## src/rtl/regfile_pkg.sv

```systemverilog
// rtl/regfile_pkg.sv - shared defaults for the scoreboarded register file
package regfile_pkg;
    localparam int DEF_DATA_W   = 32;
    localparam int DEF_ADDR_W   = 5;
    localparam int DEF_NUM_READ = 2;
    localparam int DEF_ZERO_REG = 1;
    localparam int DEF_BYPASS   = 1;
endpackage

```

## src/rtl/register_scoreboard.sv

```systemverilog
// rtl/register_scoreboard.sv - pending-reservation bit vector with registered population count
module register_scoreboard
    import regfile_pkg::*;
#(
    parameter int ADDR_W   = DEF_ADDR_W,
    parameter int ZERO_REG = DEF_ZERO_REG
) (
    input  logic                  clock,
    input  logic                  reset,
    input  logic                  wr_en_i,
    input  logic [ADDR_W-1:0]     wr_addr_i,
    input  logic                  iss_en_i,
    input  logic [ADDR_W-1:0]     iss_addr_i,
    output logic [(1<<ADDR_W)-1:0] pending_o,
    output logic [ADDR_W:0]       count_o
);
    localparam int DEPTH = 1 << ADDR_W;
    localparam int CNT_W = ADDR_W + 1;

    logic [DEPTH-1:0] pending_q, pending_d;
    logic [CNT_W-1:0] count_q, count_d;
    logic             set_ok, clr_ok, inc, dec;

    always_comb begin
        set_ok    = iss_en_i && ((ZERO_REG == 0) || (iss_addr_i != '0));
        clr_ok    = wr_en_i  && ((ZERO_REG == 0) || (wr_addr_i  != '0));
        pending_d = pending_q;
        if (clr_ok) pending_d[wr_addr_i]  = 1'b0;
        // issue is applied last so a same-cycle new producer keeps the reservation
        if (set_ok) pending_d[iss_addr_i] = 1'b1;
        inc     = set_ok && !pending_q[iss_addr_i];
        dec     = clr_ok && pending_q[wr_addr_i] && !(set_ok && (iss_addr_i == wr_addr_i));
        count_d = count_q + CNT_W'(inc) - CNT_W'(dec);
    end

    always_ff @(posedge clock) begin
        if (reset) begin
            pending_q <= '0;
            count_q   <= '0;
        end else begin
            pending_q <= pending_d;
            count_q   <= count_d;
        end
    end

    assign pending_o = pending_q;
    assign count_o   = count_q;
endmodule

```

## src/rtl/scoreboard_register_file.sv

```systemverilog
// rtl/scoreboard_register_file.sv - flop-array register file with async reads, write bypass and issue scoreboard
module scoreboard_register_file
    import regfile_pkg::*;
#(
    parameter int DATA_W   = DEF_DATA_W,
    parameter int ADDR_W   = DEF_ADDR_W,
    parameter int NUM_READ = DEF_NUM_READ,
    parameter int ZERO_REG = DEF_ZERO_REG,
    parameter int BYPASS   = DEF_BYPASS
) (
    input  logic                       clock,
    input  logic                       reset,
    input  logic [NUM_READ*ADDR_W-1:0] RA,
    output logic [NUM_READ*DATA_W-1:0] BusA,
    output logic [NUM_READ-1:0]        busy,
    input  logic [ADDR_W-1:0]          RW,
    input  logic [DATA_W-1:0]          BusW,
    input  logic                       sig_enable_write,
    input  logic [ADDR_W-1:0]          RI,
    input  logic                       sig_issue,
    output logic [ADDR_W:0]            pending_count
);
    localparam int DEPTH = 1 << ADDR_W;

    logic [DATA_W-1:0] regs_q [DEPTH];
    logic [DEPTH-1:0]  pending;
    logic              wr_ok;

    assign wr_ok = sig_enable_write && ((ZERO_REG == 0) || (RW != '0));

    always_ff @(posedge clock) begin
        if (reset) begin
            for (int k = 0; k < DEPTH; k++) regs_q[k] <= '0;
        end else if (wr_ok) begin
            regs_q[RW] <= BusW;
        end
    end

    register_scoreboard #(
        .ADDR_W   (ADDR_W),
        .ZERO_REG (ZERO_REG)
    ) u_scoreboard (
        .clock      (clock),
        .reset      (reset),
        .wr_en_i    (sig_enable_write),
        .wr_addr_i  (RW),
        .iss_en_i   (sig_issue),
        .iss_addr_i (RI),
        .pending_o  (pending),
        .count_o    (pending_count)
    );

    always_comb begin
        logic [ADDR_W-1:0] ra;
        logic              fwd;
        BusA = '0;
        busy = '0;
        for (int i = 0; i < NUM_READ; i++) begin
            ra  = RA[i*ADDR_W +: ADDR_W];
            fwd = (BYPASS != 0) && wr_ok && (RW == ra);
            BusA[i*DATA_W +: DATA_W] = fwd ? BusW : regs_q[ra];
            busy[i]                  = pending[ra] && !fwd;
            if ((ZERO_REG != 0) && (ra == '0)) begin
                BusA[i*DATA_W +: DATA_W] = '0;
                busy[i]                  = 1'b0;
            end
        end
    end
endmodule
```

## config.mk

```make
export PLATFORM = asap7
export DESIGN_NAME = scoreboard_register_file
export DESIGN_NICKNAME = d
export VERILOG_FILES = /design/src/rtl/regfile_pkg.sv /design/src/rtl/register_scoreboard.sv /design/src/rtl/scoreboard_register_file.sv
export SDC_FILE = /design/constraint.sdc
export NUM_CORES = 2
export LEC_CHECK = 0
export BUFFER_PORTS_ARGS = -buffer_cell BUFx3_ASAP7_75t_R
export CAP_MARGIN = 0
export CORE_ASPECT_RATIO = 0.5
export CORE_MARGIN = 2
export CORE_UTILIZATION = 30
export CORNER = BC
export CTS_CLUSTER_DIAMETER = 50
export DETAILED_ROUTE_END_ITERATION = 10
export PLACE_DENSITY = 0.56
export SLEW_MARGIN = 15
export SYNTH_ARGS = -nofsm -noshare
export SYNTH_HDL_FRONTEND = slang
export SYNTH_SLANG_ARGS = --single-unit
```

## constraint.sdc

```tcl
# times in ps, capacitances in fF
create_clock -name clock -period 600 [get_ports clock]
set_clock_uncertainty 5 [all_clocks]
set_input_delay 120 -clock clock [delete_from_list [all_inputs] [get_ports clock]]
set_output_delay 120 -clock clock [all_outputs]
set_load 5 [all_outputs]
```

==> impl_metrics.env <==
export IMPL_worstSetupPathType="input port to primary output"
export IMPL_place_gp_congestion=0.578
export IMPL_core_area_sq_um=2840
export IMPL_wl_m4_microns=4050
export IMPL_hold_path_class="flip-flop to flip-flop"
export IMPL_dieArea_sq_um=3340
export IMPL_cp_data_arrival_time_ps=455
export IMPL_final_nets=6912
export IMPL_synth_seq_cells=1029
export IMPL_grt_remaining_overflow=0
export IMPL_vias=74900
export IMPL_fin_util_pct=30.9
export IMPL_critical_path_top_delay_family="compound AO/OA/AOI/OAI gates"
export IMPL_m2_length_microns=10900
export IMPL_routed_wl_m3_microns=15200
export IMPL_fp_dieW_microns=79.8
export IMPL_maxSlewHeadroom_pct=21.0
export IMPL_yosysTopAreaCell="DFFHQNx1"
export IMPL_synth_avg_cell_area_sq_um=0.117
export IMPL_synth_top_flop_cell="DFFHQNx1"
export IMPL_wire_per_inst_microns=4.20
export IMPL_p_per_area_nw_per_um2=7040
export IMPL_syn_inst=7345
export IMPL_vias_per_cell=10.1
export IMPL_synth_seq_area_share_pct=34.9
export IMPL_crit_buf_inv=3
export IMPL_synthTopCellsByArea="DFFHQNx1 35%, OA211x2 14%, AO32x1 13%"
export IMPL_cts_tree="built"
export IMPL_crit_top_cell="OA211x2"
export IMPL_critPathLaunchType="input port"
export IMPL_holdWs_ps=30.9
export IMPL_die_height_microns=41.9
export IMPL_clock_fmax_mhz=1720
export IMPL_worstPathRequired_ps=475
export IMPL_cpMaxStageDelayCell="OA211x2"
export IMPL_cts_clk_slew_worst_paths_ps=15
export IMPL_drc_errors=0
export IMPL_fin_crit_ps=580
export IMPL_drt_iter0_markers=2591
export IMPL_clock_root_buffer="BUFx16f"
export IMPL_path_cells="BUFx12 -> BUFx6f -> OA211x2 -> AO21x1 -> OA211x2 -> OR3x1 -> AO32x1 -> BUFx3"
export IMPL_setup_viol=0
export IMPL_finalSetupTns_ps=0
export IMPL_diodes=0
export IMPL_postCtsResizedCells=0
export IMPL_slew_viol_final=0
export IMPL_cts_made_buffers=54
export IMPL_syn_num_nets=7402
export IMPL_syn_area_sq_um=861
export IMPL_htreeDepth=2
export IMPL_rows=139
export IMPL_portBuffers=127
export IMPL_reg2reg_slack_ps=234
export IMPL_place_area_sq_um=845
export IMPL_fin_area_sq_um=877
export IMPL_period_share_pct=96.7
export IMPL_drive_gt1_share_pct=25.7
export IMPL_grt_pass1_vias=59800
export IMPL_hold_violations=0
export IMPL_hold_buffers=0
export IMPL_drtPass1Iterations=4
export IMPL_drv_cap=0
export IMPL_postCtsSetupBuffers=0
export IMPL_wl_microns=31000
export IMPL_worst_slew_pin_slew_ps=253
export IMPL_worst_path_largest_cell_delay_ps=70
export IMPL_rsz0062_at_grt="false"
export IMPL_post_place_ws_ps=53.7
export IMPL_ys_warn_count=1
export IMPL_ir_drop_uv=4020
export IMPL_antenna_left=0
export IMPL_fillers=13200
export IMPL_grt_pass1_wl_microns=42100
export IMPL_crit_start="RA[5]"
export IMPL_clock_latency_ps=76
export IMPL_r2r_start="u_scoreboard.pending_o[19]"
export IMPL_final_setup_worst_slack_ps=19.7
export IMPL_power_leakage_nw=599
export IMPL_cts_buffer_depth=3
export IMPL_cts_sinks=1029
export IMPL_area_growth_pct=1.87
export IMPL_worstPathMaxFanout=76
export IMPL_grt_max_degree=107
export IMPL_grt_use_total_pct=10.5
export IMPL_status="completed"
export IMPL_async_reset_ff_share_pct=0
export IMPL_synth_top_area_share_pct=34.9
export IMPL_endpoint_kind="primary output"
export IMPL_ios=128
export IMPL_synth_distinct_cells=37
export IMPL_worstHoldStart="u_scoreboard.pending_o[8]"
export IMPL_initial_core_util_pct=30.3
export IMPL_place_hpwl_microns=17900
==> metal layers <==
layer / track usage, % / up-vias / part of all wire, %
M5: 1.81 / 22 / 2.7
M6: 0.136 / 4 / 0.19
M1: - / 25500 / -
M4: 2.72 / 561 / 13
M7: 0 / - / 0.019
M3: 21.9 / 6175 / 49
M2: 24.3 / 42700 / 35
==> path summary, 6_finish.rpt <==
path / endpoint / cells after the start
worst max-delay path: BusA[58] / 8
worst min-delay path: u_scoreboard.pending_o[8] / 1
worst max register to register: u_scoreboard.count_o[4] / 14
worst min register to register: u_scoreboard.pending_o[8] / 1
==> worst register-to-register path, delay by kind of cell (launching register included) <==
family / cells / stage delay, ps
and+or+nand+nor: 7 / 147
xor gates and xnor gates: 2 / 48
AOI/OAI and AO/OA: 3 / 66
buffers and inverters: 1 / 6
DFF: 1 / 56
adders and majority gates: 1 / 31
==> cell families (layout without fill, tap and decap cells) <==
logic type	count (synthesis)	after routing	synth area share, %
xor gates and xnor gates	21	21	0.391
buffers and inverters	1981	1534	13.1
DFF	1029	1029	34.9
adders and majority gates	1	1	0.0237
and+or+nand+nor	1796	1796	18.4
AOI/OAI and AO/OA	2517	2517	33.2
==> registers in the layout (all words and copies together), names as in the netlist <==
| signal | cells |
|---|---|
| regs_q | 992 |
| u_scoreboard.pending_o | 31 |
| u_scoreboard.count_o | 6 |
==> layout make-up <==
class / instances / area, sq um / share of cell area (%)
Multi-Input combinational cell: 4335 / 448 / 51.1
Timing Repair Buffer: 352 / 36.4 / 4.15
Inverter: 1083 / 47.5 / 5.42
Clock inverter: 14 / 1.40 / 0.160
Clock buffer: 85 / 29.1 / 3.32
Sequential cell: 1029 / 300 / 34.2
Tap cell: 489 / 14.3 / 1.63
==> metrics by stage <==
stage	std cells	power [mW]
global route	7387	6.26
CTS	7383	6.15
floorplan	7345	3.55
detailed placement	7284	3.78
global placement	7281	3.78
finish	7387	6.17
==> cell usage after synthesis (all sizes together), types with 5 or more instances <==
master,number
DFFHQN,1029
BUF,898
INV,1083
AO32,976
AO21,214
OA21,204
OR2,8
AND3,155
AO22,6
AO221,11
NOR2,30
OR3,511
AND4,12
AOI21,28
OA211,1044
OR4,44
XOR2,5
XNOR2,16
AND2,18
AND5,6
OAI21,8
NAND2,1007
OAI22,22
==> where the power goes <==
| part | internal, mW | total, mW | switching, mW |
|---|---|---|---|
| logic | 0.430 | 1.08 | 0.649 |
| clock network | 1.46 | 2.45 | 0.990 |
| registers | 2.62 | 2.64 | 0.0225 |
| total | 4.51 | 6.17 | 1.66 |
==> cells in the final DEF (no fill, tap or decap), types with 7 or more instances in the layout <==
cell type,synthesis,layout
BUFx16f,0,8
BUFx24,0,54
INVx3,0,13
OAI22x1,22,22
NOR2x1,29,28
BUFx12,0,16
OA211x2,1044,1044
OR4x1,43,43
OR2x2,8,8
AND3x1,155,151
XNOR2x2,16,16
AO32x1,976,976
BUFx3,3,275
AND2x2,18,16
OAI21x1,8,8
OA21x2,204,204
AO221x1,11,11
NAND2x1,1007,1007
BUFx2,891,9
AO21x1,214,214
BUFx6f,1,66
INVx1,1083,1074
AOI21x1,28,28
AND4x2,0,7
DFFHQNx1,1029,1029
OR3x1,511,511
Note: power is estimated with default switching activity, not from simulation.
